File: src/rtl/curtain_pkg.sv
// Shared types and helpers for the black screen-transition curtain.
// Holds the frame FSM encoding, default screen size and the tooth-edge test.
package curtain_pkg;

  typedef enum logic [1:0] {IDLE, CLOSING, HOLD, OPENING} curtain_state_t;

  localparam int unsigned SCREEN_W_DEF = 640;
  localparam int unsigned SCREEN_H_DEF = 480;

  // The tooth band sits directly below the body, one square tall, on alternate squares.
  function automatic logic is_tooth(input logic [10:0] x, input logic [10:0] y,
                                    input logic [10:0] rows, input logic [3:0] edge_log2);
    logic [10:0] edge_sq;
    logic [10:0] lim;
    edge_sq = 11'(1) << edge_log2;
    lim     = rows + edge_sq;
    return (rows != '0) && (y >= rows) && (y < lim) && x[edge_log2];
  endfunction

endpackage

File: src/rtl/black_curtain_ctrl.sv
// Black curtain generator: closes top-to-bottom with a square-toothed edge, holds, then reopens.
// Shape only changes at start of frame; per-pixel request is registered (1-cycle latency).
module black_curtain_ctrl
  import curtain_pkg::*;
#(
  parameter int unsigned SCREEN_W    = SCREEN_W_DEF,
  parameter int unsigned SCREEN_H    = SCREEN_H_DEF,
  parameter int unsigned STEP        = 8,
  parameter int unsigned HOLD_FRAMES = 60,
  parameter int unsigned EDGE_SQ     = 16,
  parameter logic [7:0]  BLACK_COLOR = 8'h00
) (
  input  logic        i_clk,
  input  logic        i_rst_n,
  input  logic        i_start_of_frame,
  input  logic [10:0] i_pixel_x,
  input  logic [10:0] i_pixel_y,
  input  logic        i_close_req,
  input  logic        i_abort_req,
  output logic        o_black_req,
  output logic [7:0]  o_black_rgb,
  output logic        o_screen_covered,
  output logic        o_transition_done
);

  localparam int unsigned EDGE_LOG2 = $clog2(EDGE_SQ);
  localparam int unsigned HOLD_W    = (HOLD_FRAMES > 1) ? $clog2(HOLD_FRAMES) : 1;

  localparam logic [10:0]       STEP_V    = 11'(STEP);
  localparam logic [10:0]       H_V       = 11'(SCREEN_H);
  localparam logic [10:0]       W_V       = 11'(SCREEN_W);
  localparam logic [3:0]        EDGE_L_V  = 4'(EDGE_LOG2);
  localparam logic [HOLD_W-1:0] HOLD_LAST = HOLD_W'(HOLD_FRAMES - 1);

  curtain_state_t    r_state, w_state_d;
  logic [10:0]       r_cover_rows, w_cover_d;
  logic [HOLD_W-1:0] r_hold_cnt, w_hold_d;
  logic              r_pending, w_pending_d;
  logic              r_done, w_done_d;
  logic              r_black_req;
  logic [7:0]        r_black_rgb;

  logic [11:0] w_sum;
  logic [10:0] w_add;
  logic [10:0] w_sub;
  logic        w_inside;
  logic        w_body;
  logic        w_tooth;

  // Saturating one-frame steps of the curtain height.
  always_comb begin
    w_sum = {1'b0, r_cover_rows} + {1'b0, STEP_V};
    w_add = (w_sum >= {1'b0, H_V}) ? H_V : w_sum[10:0];
    w_sub = (r_cover_rows <= STEP_V) ? 11'd0 : (r_cover_rows - STEP_V);
  end

  always_comb begin
    w_state_d   = r_state;
    w_cover_d   = r_cover_rows;
    w_hold_d    = r_hold_cnt;
    w_pending_d = r_pending;
    w_done_d    = 1'b0;
    unique case (r_state)
      IDLE: begin
        if (i_close_req) w_pending_d = 1'b1;
        if (i_start_of_frame && r_pending) begin
          w_pending_d = 1'b0;
          w_cover_d   = w_add;
          if (w_add == H_V) begin
            w_state_d = HOLD;
            w_hold_d  = '0;
          end else begin
            w_state_d = CLOSING;
          end
        end
      end
      CLOSING: begin
        if (i_start_of_frame) begin
          if (i_abort_req) begin
            w_cover_d = w_sub;
            w_state_d = (w_sub == '0) ? IDLE : OPENING;
            w_done_d  = (w_sub == '0);
          end else begin
            w_cover_d = w_add;
            if (w_add == H_V) begin
              w_state_d = HOLD;
              w_hold_d  = '0;
            end
          end
        end
      end
      HOLD: begin
        // Leaving HOLD already removes the first STEP rows, mirroring how CLOSING starts.
        if (i_start_of_frame) begin
          if (i_abort_req || (r_hold_cnt == HOLD_LAST)) begin
            w_cover_d = w_sub;
            w_state_d = (w_sub == '0) ? IDLE : OPENING;
            w_done_d  = (w_sub == '0);
          end else begin
            w_hold_d = r_hold_cnt + 1'b1;
          end
        end
      end
      OPENING: begin
        if (i_start_of_frame) begin
          w_cover_d = w_sub;
          if (w_sub == '0) begin
            w_state_d = IDLE;
            w_done_d  = 1'b1;
          end
        end
      end
      default: w_state_d = IDLE;
    endcase
  end

  always_ff @(posedge i_clk or negedge i_rst_n) begin
    if (!i_rst_n) begin
      r_state      <= IDLE;
      r_cover_rows <= '0;
      r_hold_cnt   <= '0;
      r_pending    <= 1'b0;
      r_done       <= 1'b0;
    end else begin
      r_state      <= w_state_d;
      r_cover_rows <= w_cover_d;
      r_hold_cnt   <= w_hold_d;
      r_pending    <= w_pending_d;
      r_done       <= w_done_d;
    end
  end

  always_comb begin
    w_inside = (i_pixel_x < W_V) && (i_pixel_y < H_V);
    w_body   = (i_pixel_y < r_cover_rows);
    w_tooth  = is_tooth(i_pixel_x, i_pixel_y, r_cover_rows, EDGE_L_V);
  end

  always_ff @(posedge i_clk or negedge i_rst_n) begin
    if (!i_rst_n) begin
      r_black_req <= 1'b0;
      r_black_rgb <= 8'h00;
    end else begin
      r_black_req <= w_inside && (w_body || w_tooth);
      r_black_rgb <= BLACK_COLOR;
    end
  end

  assign o_black_req       = r_black_req;
  assign o_black_rgb       = r_black_rgb;
  assign o_screen_covered  = (r_state == HOLD);
  assign o_transition_done = r_done;

endmodule
File: config.mk
export PLATFORM = ihp-sg13g2
export DESIGN_NAME = black_curtain_ctrl
export DESIGN_NICKNAME = d
export VERILOG_FILES = /design/src/rtl/curtain_pkg.sv /design/src/rtl/black_curtain_ctrl.sv
export SDC_FILE = /design/constraint.sdc
export NUM_CORES = 1
export LEC_CHECK = 0
export ABC_CLOCK_PERIOD_IN_PS = 1640
export BUFFER_PORTS_ARGS = -buffer_cell sg13g2_buf_1
export CORE_MARGIN = 20
export CORE_UTILIZATION = 57
export DETAILED_ROUTE_END_ITERATION = 8
export HOLD_SLACK_MARGIN = 0.05
export PLACE_DENSITY = 0.82
export SYNTH_ARGS = -nofsm -noshare
export SYNTH_HDL_FRONTEND = slang
export SYNTH_SLANG_ARGS = --single-unit
File: constraint.sdc
create_clock -name i_clk -period 1.64 [get_ports i_clk]
set_clock_uncertainty 0.1 [all_clocks]
set_input_delay 0.082 -clock i_clk [delete_from_list [all_inputs] [get_ports i_clk]]
set_output_delay 0.082 -clock i_clk [all_outputs]
set_load 0.005 [all_outputs]
Word-level counts from Yosys, hierarchy flattened
Cells that the tools add are included.

operators by class
  add/sub/neg operators = 4
  order comparisons = 7
  eq/ne operators = 14
  muxes and demuxes = 36
  reduce and logical (&&, ||, !) cells = 17

operator list
  cell                                                                             number
  11-bit 2-to-1 mux                                                                8
  11-bit one-hot mux with 4 select lines                                           1
  6-bit 2-to-1 mux                                                                 6
  11-bit less-than comparator                                                      2
  2-bit 2-to-1 mux                                                                 10
  6-bit one-hot mux with 3 select lines                                            1
  2-bit inequality test (second input constant)                                    7
  11-bit by 4-bit adder with 12-bit output (second input constant)                 1
  12-bit by 9-bit >= comparator with 1-bit output (second input constant)          1
  11-bit by 5-bit adder with 11-bit output (second input constant)                 1
  11-bit by 9-bit == test with 1-bit output (second input constant)                1
  11-bit >= comparator                                                             1
  11-bit by 4-bit <= comparator with 1-bit output (second input constant)          1
  11-bit zero test                                                                 1
  11-bit by 10-bit less-than comparator with 1-bit output (second input constant)  1
  11-bit by 9-bit less-than comparator with 1-bit output (second input constant)   1
  11-bit nonzero test                                                              1
  11-bit by 4-bit subtractor with 11-bit output (second input constant)            1
  1-bit 2-to-1 mux                                                                 8
  2-bit one-hot mux with 4 select lines                                            1
  7-bit AND reduction                                                              1
  6-bit by 1-bit adder with 6-bit output (second input constant)                   1
  6-bit == test (second input constant)                                            1
  1-bit logical AND                                                                6
  other kinds (12)                                                                 14

storage, ports and cells
  register bits after elaboration = 22
  input port bits = 27
  output and inout bits = 11
  logic and storage cells = 84

Longest topological paths before layout
Gate-level depths: netlist (run 1).

  depth in word-level cells = 8
  mapped depth = 8
  mapped depth without buffers = 6

Least setup slack after synthesis (run 1)
Ideal clock, no wire load.

  kind = reg2reg
  start point = register r_cover_rows[8]
  end point = register r_black_req, in the netlist o_black_req
  setup time = 0.125 ns
  arrival time = 0.975 ns
  data required time = 1.415 ns
  path slack = 0.440 ns
  cell stages (with the launch flop) = 7
  path buffers = 0
  period minus slack after synthesis = 1.200 ns
  cells stage by stage = dfrbpq_1 and3_1 nand4_1 mux2_1 o21ai_1 a221oi_1 a21oi_1

on the way
  word-level cells in the longest chain between the ends = 6
  elaborated cells on any way between the ends = 10
  those cells by class = add/sub: 1; order compare: 3; reduce/logical: 6

ends and longest elaborated chain
  element                                                                 RTL line                   RTL
  start: declaration                                                      black_curtain_ctrl.sv:36   logic [10:0] r_cover_rows, w_cover_d;
  start signal: assignment                                                black_curtain_ctrl.sv:126  r_cover_rows <= w_cover_d;
  11-bit by 5-bit adder with 11-bit output, or another cell as far along  curtain_pkg.sv:16          lim = rows + edge_sq;
  11-bit less-than comparator or 1-bit logical AND (tied branches)        curtain_pkg.sv:17          return (rows != '0) && (y >= rows) && (y < lim) && x[edge_log2];
  1-bit logical AND (2 in a row)                                          curtain_pkg.sv:17
  1-bit logical OR (*)                                                    black_curtain_ctrl.sv:144  r_black_req <= w_inside && (w_body || w_tooth);
  1-bit logical AND (*)                                                   black_curtain_ctrl.sv:144
  end signal: assignment                                                  black_curtain_ctrl.sv:144
  end: declaration                                                        black_curtain_ctrl.sv:40   logic r_black_req;

Every way passes the cells marked *; elsewhere a longest branch is shown, timed or not.
A chain may end at the register's enable or synchronous reset.

Worst setup path after layout (run 1)
  start point = register r_cover_rows[8]
  end point = register r_hold_cnt[2]

on the way
  word-level cells in the longest chain between the ends = 8
  elaborated cells on any way between the ends = 9
  those cells by class = add/sub: 1; order compare: 1; eq/ne: 1; mux: 6

ends and longest elaborated chain
  element                                          RTL line                                            RTL
  11-bit by 4-bit adder with 12-bit output (*)     black_curtain_ctrl.sv:52                            w_sum = {1'b0, r_cover_rows} + {1'b0, STEP_V};
  12-bit by 9-bit >= comparator with 1-bit output  black_curtain_ctrl.sv:53                            w_add = (w_sum >= {1'b0, H_V}) ? H_V : w_sum[10:0];
  11-bit 2-to-1 mux (*)                            black_curtain_ctrl.sv:53
  11-bit by 9-bit == test with 1-bit output (*)    black_curtain_ctrl.sv:69, black_curtain_ctrl.sv:85
  6-bit 2-to-1 mux (*)                             -
  6-bit 2-to-1 mux (2 in a row)                    -
  6-bit one-hot mux with 3 select lines (*)        -
  end signal: assignment                           black_curtain_ctrl.sv:127                           r_hold_cnt <= w_hold_d;
  end: declaration                                 black_curtain_ctrl.sv:37                            logic [HOLD_W-1:0] r_hold_cnt, w_hold_d;

Every way passes the cells marked *; elsewhere a longest branch is shown, timed or not. The select of a mux whose other input is x is not followed.

==> results of run 1 <==
[worst max-delay path by stage]
stage | from | endpoint | cells past startpoint | slack (ns)
2_1_floorplan | r_cover_rows[8]$_DFFE_PN0P_ | o_black_req$_DFF_PN0_ | 6 | 0.44
3_3_place_gp | r_cover_rows[7]$_DFFE_PN0P_ | r_hold_cnt[5]$_DFFE_PN0P_ | 6 | 0.26
3_5_place_dp | r_cover_rows[8]$_DFFE_PN0P_ | r_hold_cnt[4]$_DFFE_PN0P_ | 6 | 0.24
4_1_cts | i_pixel_x[10] | o_black_req$_DFF_PN0_ | 7 | 0.14
5_1_grt | r_cover_rows[7]$_DFFE_PN0P_ | o_black_req$_DFF_PN0_ | 7 | 0.06
6_report | r_cover_rows[8]$_DFFE_PN0P_ | r_hold_cnt[2]$_DFFE_PN0P_ | 6 | 0.20
[area by class of cell]
cell class | instances | area [sq um] | area share
Timing Repair Buffer | 42 | 350 | 0.0987
Tie cell | 8 | 58.1 | 0.0164
Multi-Input combinational cell | 187 | 1880 | 0.530
Inverter | 16 | 99.8 | 0.0281
Sequential cell | 22 | 1080 | 0.304
Clock buffer | 5 | 72.6 | 0.0204
Clock inverter | 2 | 10.9 | 0.00307
[through the flow]
step | cell area (sq um) | std cells | hold slack, ns | utilization | setup slack, ns
floorplan | 3310 | 251 | 0.0670 | - | 0.440
global placement | 3380 | 270 | 0.161 | 0.625 | 0.262
detailed placement | 3380 | 270 | 0.170 | 0.625 | 0.242
CTS | 3570 | 283 | 0.0920 | 0.659 | 0.138
global route | 3550 | 282 | 0.134 | 0.656 | 0.0573
finish | 3550 | 282 | 0.0930 | 0.656 | 0.202
[what timing repair did]
| action | CTS | global route |
|---|---|---|
| hold buffers | 6 | 0 |
| endpoints found under the hold margin | 4 | 0 |
| endpoints found under the setup margin | 0 | 1 |
[sequential cells by signal (all words and copies together) (netlist names)]
register           cells
r_hold_cnt             6
r_pending              1
o_transition_done      1
r_cover_rows          11
r_state                2
o_black_req            1
[report_power, final]
part	internal (mW)	switching, mW
combinational	0.356	0.486
sequential	0.918	0.111
clock	0.116	0.120
[cells in the mapped netlist, types with 3 or more instances]
cell	n	share of area
buf_1	10	0.022
nor4_1	4	0.013
nand3_1	10	0.028
dfrbpq_1	22	0.33
a22oi_1	3	0.010
inv_1	15	0.025
a21oi_2	4	0.018
nand2b_1	13	0.036
nor3_1	6	0.017
nand4_1	5	0.017
or2_1	4	0.011
buf_8	3	0.022
and2_1	7	0.019
nand2_1	14	0.031
nand3b_1	3	0.012
buf_2	4	0.011
a21oi_1	27	0.075
mux2_1	3	0.017
nor2b_1	9	0.025
a221oi_1	3	0.013
a21o_1	6	0.023
nor2_1	8	0.018
o21ai_1	42	0.12
[per-layer routing]
| metal | GRT usage | vias to the layer above |
|---|---|---|
| Metal2 | 0.160 | 757 |
| Metal5 | 0 | - |
| Metal1 | - | 938 |
| Metal4 | 0 | 0 |
| Metal3 | 0.0991 | 44 |
[cell families (layout without fill, tap and decap cells)]
logic type                Yosys count  after routing
AOI/OAI and AO/OA                  85             85
buffers and inverters              34             65
other                               1              8
DFF                                22             22
and+or+nand+nor                    96             96
xor gates and xnor gates            2              2
muxes                               4              4
[worst max-delay path, stage by stage, from the launching register on]
cell and delay (ns):
dfrbpq_1 0.27, and3_1 0.18, a21oi_2 0.12, mux2_1 0.14, nand3b_1 0.28, o21ai_1 0.17, o21ai_1 0.06
==> results_dict.tcl, run 1 <==
set metrics [dict create \
    start_kind "register" \
    dp_hpwl_um 4680 \
    ys_warn_count 1 \
    coreArea_sq_um 5410 \
    final_common_cell "o21ai_1" \
    route.layer.metal2.wl_um 3090 \
    r2r_setup_slack_ns 0.20 \
    rsz0062_at_grt "false" \
    min_period_ns 1.44 \
    outcome "completed" \
    grt_max_degree 9 \
    worstPathRequired_ns 1.61 \
    start_util 0.602 \
    slew_viol_final 0 \
    avgViaCountPerCell 6.17 \
    die_height_um 116 \
    synth_xor_area_frac 0.00891 \
    dieWidth_um 116 \
    cts_setup_buffers 0 \
    wl_metal4_um 203 \
    reg2reg_depth 6 \
    rows 19 \
    min_path_cells 5 \
    top_layer "Metal4" \
    grt_pass1_wl_um 9940 \
    crit_fanout 7 \
    routabilityCongestion 0.514 \
    drc 0 \
    ys_seq_elements 22 \
    hold_path_end "o_black_req$_DFF_PN0_" \
    max_freq_mhz 695 \
    clock_latency_ns 0.19 \
    fin_setup_tns_ns 0 \
    ctsLongestPathBuffers 2 \
    cap_violations 0 \
    power_mw 2.11 \
    synthCells 244 \
    slew_headroom 0.885 \
    vias 1739 \
    vdd_drop_max_v 0.00996 \
    synth_comb_area_leader "simple AND/OR/NAND/NOR gates" \
    routed_wl_um 5930 \
    cts_tree "done" \
    path_class "reg2reg" \
    syn_area_sq_um 3260 \
    r2r_end "r_hold_cnt[2]$_DFFE_PN0P_" \
    seq_area_frac_synth 0.331 \
    first_iter_violations 89 \
    synth-simple-area-share 0.283 \
    drt-wirelength-per-cell_um 21.0 \
    worst_pin_slew_ns 0.288 \
    nWellTaps 0 \
    path_clk_slew_ns 0.04 \
    num_antenna_cells 0 \
    worstHoldStart "i_pixel_x[4]" \
    final_cell_mix "o21ai_1, buf_1, a21oi_1, dfrbpq_1, inv_1" \
    crit_arrival_ns 1.41 \
    setup-violations-final 0 \
    routed-wl-metal3_um 2640 \
    muxShareOfSynthArea 0.0284 \
    layout.nets 309 \
    postCtsResizedCells 0 \
    p_leak_nw 132 \
    io_pins 38 \
    fp.dieArea_sq_um 13400 \
    avgSynthCellArea_sq_um 13.4 \
    end_kind "register" \
    ant_nets 0 \
    ys_types 38 \
    pwr_density_cell_nw_per_um2 594 \
    htreeDepth 2 \
    cts-buffers-inserted 5 \
    r2r-start "r_cover_rows[8]$_DFFE_PN0P_" \
    fill_cells 298 \
    grt_usage 0.0627 \
    areaGrowthSynthToFinish_pct 8.91 \
    cts.sinks 22 \
    finalCritPeriodShare 0.877 \
    antenna_found_initial 0 \
    overflow 0 \
    io_buffers 23 \
    drive_gt1_frac 0.0745 \
    first_pass_iters 4 \
    synth-main-ff-cell "dfrbpq_1" \
    hold_path.class "in2reg" \
    drv_fanout 0 \
    grt_pass1_vias 1759 \
    finalHoldViolCount 0 \
    synth_compound_area_frac 0.257 \
    cts_root_buffer "buf_4" \
]
Note: power is estimated with default switching activity, not from simulation.
==> run 2, diff against run 1 <==
- ABC_CLOCK_PERIOD_IN_PS: 1640 -> 1380
- CORE_MARGIN: 20 -> 25
- clock period: 1.64 -> 1.38 ns (I/O delays scaled with it)
==> results_dict.tcl, run 2 (synthesis results as in run 1) <==
set metrics [dict create \
    worst_pin_slew_ns 0.205 \
    areaGrowthSynthToFinish_pct 16.5 \
    num_antenna_cells 0 \
    dp_hpwl_um 5150 \
    grt_pass1_wl_um 10300 \
    ant_nets 0 \
    routabilityCongestion 0.512 \
    path_class "reg2reg" \
    drive_gt1_frac 0.114 \
    largest_reg_flops 11 \
    rows 19 \
    dieWidth_um 126 \
    nWellTaps 0 \
    crit_top_cell "a21oi_1" \
    first_pass_iters 4 \
    die_height_um 126 \
    min_period_ns 1.31 \
    critPathBufInv 1 \
    hold_path.class "in2async" \
    worstPathRequired_ns 1.34 \
    end_kind "register" \
    wl_metal4_um 282 \
    start_kind "register" \
    routed-wl-metal3_um 2930 \
    overflow 0 \
    finalCritPeriodShare 0.949 \
    reg_top3 "r_cover_rows: 11 flops, r_hold_cnt: 6 flops, r_state: 2 flops" \
    cp_top_family "simple AND/OR/NAND/NOR gates" \
    setup-violations-final 0 \
    drc 0 \
    grt_usage 0.0552 \
    grt_max_degree 9 \
    slew_viol_final 0 \
    top_layer "Metal4" \
    slew_headroom 0.918 \
    path_clk_slew_ns 0.05 \
    cts.sinks 22 \
    final_cells 307 \
    cap_violations 0 \
    clock_latency_ns 0.19 \
    final_cell_mix "buf_1, o21ai_1, a21oi_1, dfrbpq_1, inv_1" \
    r2r_setup_slack_ns 0.07 \
    start_util 0.606 \
    power_mw 2.70 \
    final_design_area_no_fill_sq_um 3800 \
    cts-buffers-inserted 5 \
    path_cells "buf_2 -> and3_2 -> nand2b_1 -> a21oi_1 -> nor4_1 -> o21ai_1 -> a21oi_1" \
    fp.dieArea_sq_um 15800 \
    rsz0062_at_grt "true" \
    regMostFlops "r_cover_rows" \
    io_pins 38 \
    outcome "completed" \
    final_common_cell "buf_1" \
    first_iter_violations 97 \
    crit_arrival_ns 1.27 \
    io_buffers 23 \
    routed_wl_um 6620 \
    crit_slowest_cell "dfrbpq_2" \
    htreeDepth 2 \
    p_leak_nw 118 \
    ctsLongestPathBuffers 2 \
    fill_cells 275 \
    grt_pass1_vias 1818 \
    critPathMaxStageDelay_ns 0.24 \
    layout.nets 334 \
    dp_cells 286 \
    crit_fanout 8 \
    place_ws_ns 0.0364 \
    worst_slack_ns 0.0697 \
    drv_fanout 0 \
    vdd_drop_max_v 0.00615 \
    coreArea_sq_um 5380 \
    cts_root_buffer "buf_4" \
    vias 1865 \
    pwr_density_cell_nw_per_um2 710 \
    dpl_cell_area_sq_um 3530 \
    drt-wirelength-per-cell_um 21.6 \
    antenna_found_initial 0 \
    avgViaCountPerCell 6.07 \
    finalHoldViolCount 0 \
    cts_tree "done" \
    route.layer.metal2.wl_um 3410 \
    finish.utilization 0.706 \
    max_freq_mhz 763 \
]
-- run 2: cell types whose count changed in the layout (fill, tap and decap cells not counted) --
cell	change
nor4_1	-1
and3_1	-1
buf_8	+1
buf_4	+2
buf_1	+15
buf_2	+6
nor4_2	+1
dlygate4sd3_1	+1
and3_2	+1
dfrbpq_1	-3
dfrbpq_2	+3
-- run 2: area by class of cell --
cell class | instances | area (sq um) | share of cell area
tie cells | 8 | 58.1 | 0.0153
inverters | 16 | 99.8 | 0.0263
repair buffers | 67 | 582 | 0.153
multi-input cells | 187 | 1890 | 0.498
flip-flops and latches | 22 | 1080 | 0.285
clock buffers | 5 | 72.6 | 0.0191
clock inverters | 2 | 10.9 | 0.00287
-- run 2: through the flow --
stage / TNS, ns / hold WS (ns)
finish: 0 / 0.103
global route: -0.0517 / 0.126
CTS: 0 / 0.100
detailed placement: 0 / 0.162
global placement: 0 / 0.153
floorplan: 0 / 0.0540
-- run 2: routing by layer --
| metal | vias up | track usage |
|---|---|---|
| Metal1 | 992 | - |
| Metal2 | 805 | 0.134 |
| Metal3 | 68 | 0.0914 |
| Metal4 | 0 | 0 |
| Metal5 | - | 0 |
-- run 2: where the power goes --
| part | switching [mW] | total [mW] | internal, mW |
|---|---|---|---|
| clock network | 0.140 | 0.278 | 0.138 |
| registers | 0.111 | 1.21 | 1.10 |
| logic | 0.664 | 1.21 | 0.545 |
| total | 0.915 | 2.70 | 1.78 |
-- run 2: what timing repair did --
action	in CTS	in global routing
setup buffers	0	8
resized for setup	0	7
hold endpoints to repair	3	0
hold buffers	6	0
setup endpoints to repair	0	5
-- run 2: worst paths after layout --
| check | from | end | depth (start not counted) |
|---|---|---|---|
| worst max-delay path | r_cover_rows[5]$_DFFE_PN0P_ | o_black_req$_DFF_PN0_ | 7 |
| worst max register to register | r_cover_rows[5]$_DFFE_PN0P_ | o_black_req$_DFF_PN0_ | 7 |
| max in group asynchronous | i_rst_n | o_transition_done$_DFF_PN0_ | 2 |
| worst min register to register | r_cover_rows[0]$_DFFE_PN0P_ | r_cover_rows[0]$_DFFE_PN0P_ | 1 |
| min in group i_clk | i_pixel_x[4] | o_black_req$_DFF_PN0_ | 5 |
| worst min-delay path | i_rst_n | r_state[0]$_DFFE_PN0P_ | 1 |
-- run 2: worst reg2reg max path, stage delays in order, from the launching register on --
cell and delay (ns):
dfrbpq_2 0.24, buf_2 0.13, and3_2 0.20, nand2b_1 0.09
a21oi_1 0.07, nor4_1 0.17, o21ai_1 0.09, a21oi_1 0.09
==> run 3, diff against run 2 <==
- ABC_CLOCK_PERIOD_IN_PS: 1380 -> 1650
- CORE_UTILIZATION: 57 -> 61
- PLACE_DENSITY: 0.82 -> 0.87
- clock period: 1.38 -> 1.65 ns (I/O delays scaled with it)
==> results_dict.tcl, run 3 (synthesis results as in run 1) <==
set metrics [dict create \
    outcome "completed" \
    crit_fanout 1 \
    critPathMaxStageDelay_ns 0.40 \
    areaGrowthSynthToFinish_pct 8.57 \
    avgViaCountPerCell 6.37 \
    routed-wl-metal3_um 2850 \
    overflow 0 \
    finalHoldViolCount 0 \
    rows 18 \
    drive_gt1_frac 0.0821 \
    setup-violations-final 0 \
    slew_headroom 0.898 \
    drt-wirelength-per-cell_um 21.8 \
    drv_fanout 0 \
    max_freq_mhz 655 \
    vias 1784 \
    routabilityCongestion 0.499 \
    nWellTaps 0 \
    grt_pass1_vias 1712 \
    regMostFlops "r_cover_rows" \
    layout.nets 307 \
    cts_setup_buffers 0 \
    end_kind "register" \
    final_common_cell "o21ai_1" \
    ctsLongestPathBuffers 2 \
    start_kind "input port" \
    vdd_drop_max_v 0.00899 \
    largest_reg_flops 11 \
    multi_input_area_sq_um 1880 \
    grt_usage 0.0547 \
    slew_viol_final 0 \
    antenna_found_initial 0 \
    reg_top3 "r_cover_rows: 11 flops, r_hold_cnt: 6 flops, r_state: 2 flops" \
    cts.sinks 22 \
    htreeDepth 2 \
    start_util 0.661 \
    route.layer.metal2.wl_um 3130 \
    cts-buffers-inserted 5 \
    dieWidth_um 123 \
    num_antenna_cells 0 \
    routed_wl_um 6100 \
    finish.utilization 0.717 \
    first_iter_violations 135 \
    postCtsResizedCells 0 \
    grt_pass1_wl_um 10000 \
    pwr_density_cell_nw_per_um2 593 \
    cts_tree "done" \
    rsz0062_at_grt "false" \
    coreArea_sq_um 4930 \
    grt_max_degree 9 \
    hold_path.class "in2reg" \
    fin_setup_tns_ns 0 \
    dp_hpwl_um 4820 \
    crit_slowest_cell "dlygate4sd3_1" \
    fill_cells 265 \
    worstPathRequired_ns 1.61 \
    finalCritPeriodShare 0.926 \
    seq_area_sq_um 1080 \
    cts_root_buffer "buf_4" \
    path_clk_slew_ns 0.04 \
    p_leak_nw 101 \
    fp.dieArea_sq_um 15200 \
    path_class "in2reg" \
    crit_arrival_ns 1.49 \
    first_pass_iters 4 \
    crit_top_cell "dlygate4sd3_1" \
    min_period_ns 1.53 \
    path_cells "dlygate4sd3_1 -> buf_1 -> nor3_1 -> dlygate4sd3_1 -> nand3_1 -> dlygate4sd3_1 -> a21oi_1" \
    wl_metal4_um 111 \
    cap_violations 0 \
    io_pins 38 \
    final_cell_mix "o21ai_1, buf_1, a21oi_1, dfrbpq_1, inv_1" \
    worst_pin_slew_ns 0.255 \
    die_height_um 123 \
    clock_latency_ns 0.19 \
    ant_nets 0 \
    drc 0 \
    io_buffers 23 \
]
run 3: path summary, 6_finish.rpt:
kind                                              from                     endpoint  slack [ns]  cells after the start
max in group asynchronous                      i_rst_n  r_cover_rows[3]$_DFFE_PN0P_        1.02                      2
setup / recovery                         i_pixel_x[10]        o_black_req$_DFF_PN0_        0.12                      7
min in group asynchronous                      i_rst_n        r_pending$_DFFE_PN0P_        0.12                      1
setup reg to reg           r_cover_rows[7]$_DFFE_PN0P_        o_black_req$_DFF_PN0_        0.23                      7
hold reg to reg              r_hold_cnt[5]$_DFFE_PN0P_    r_hold_cnt[5]$_DFFE_PN0P_        0.20                      1
hold / removal                            i_pixel_x[4]        o_black_req$_DFF_PN0_        0.10                      5
run 3: cell type report:
cell class,count,share of cell area
multi-input cells,187,0.531
tie cells,8,0.0164
inverters,16,0.0282
clock buffers,5,0.0205
flip-flops and latches,22,0.305
clock inverters,2,0.00308
repair buffers,40,0.0959
run 3: stage by stage:
step / total power, mW / hold slack (ns) / instances / instance area, sq um / setup WS [ns]
after floorplan: 1.72 / 0.0675 / 251 / 3310 / 0.450
after global placement: 1.82 / 0.160 / 268 / 3370 / 0.282
final: 2.10 / 0.103 / 280 / 3540 / 0.122
after global routing: 2.24 / 0.112 / 280 / 3540 / 0.0735
after CTS: 2.09 / 0.0918 / 280 / 3540 / 0.145
after detailed placement: 1.85 / 0.171 / 268 / 3370 / 0.272
run 3: what timing repair did:
| action | 4_1_cts | 5_1_grt |
|---|---|---|
| hold buffers | 5 | 0 |
| endpoints found under the hold margin | 3 | 0 |
| endpoints found under the setup margin | 0 | 0 |
run 3: critical path, delay by kind of cell:
kind,cells,cell delay [ns]
AO/OA/AOI/OAI,1,0.06
AND/OR/NAND/NOR,2,0.14
buffers and inverters,4,1.21
run 3: routing by layer:
| metal | track usage | vias up | part of all wire |
|---|---|---|---|
| Metal5 | 0 | - | 0.00082 |
| Metal4 | 0 | 2 | 0.018 |
| Metal3 | 0.0903 | 36 | 0.47 |
| Metal2 | 0.133 | 813 | 0.51 |
| Metal1 | - | 933 | - |
run 3: where the power goes:
group / switching (mW) / total, mW / internal, mW
sequential: 0.130 / 1.04 / 0.912
combinational: 0.470 / 0.823 / 0.353
clock: 0.120 / 0.235 / 0.115
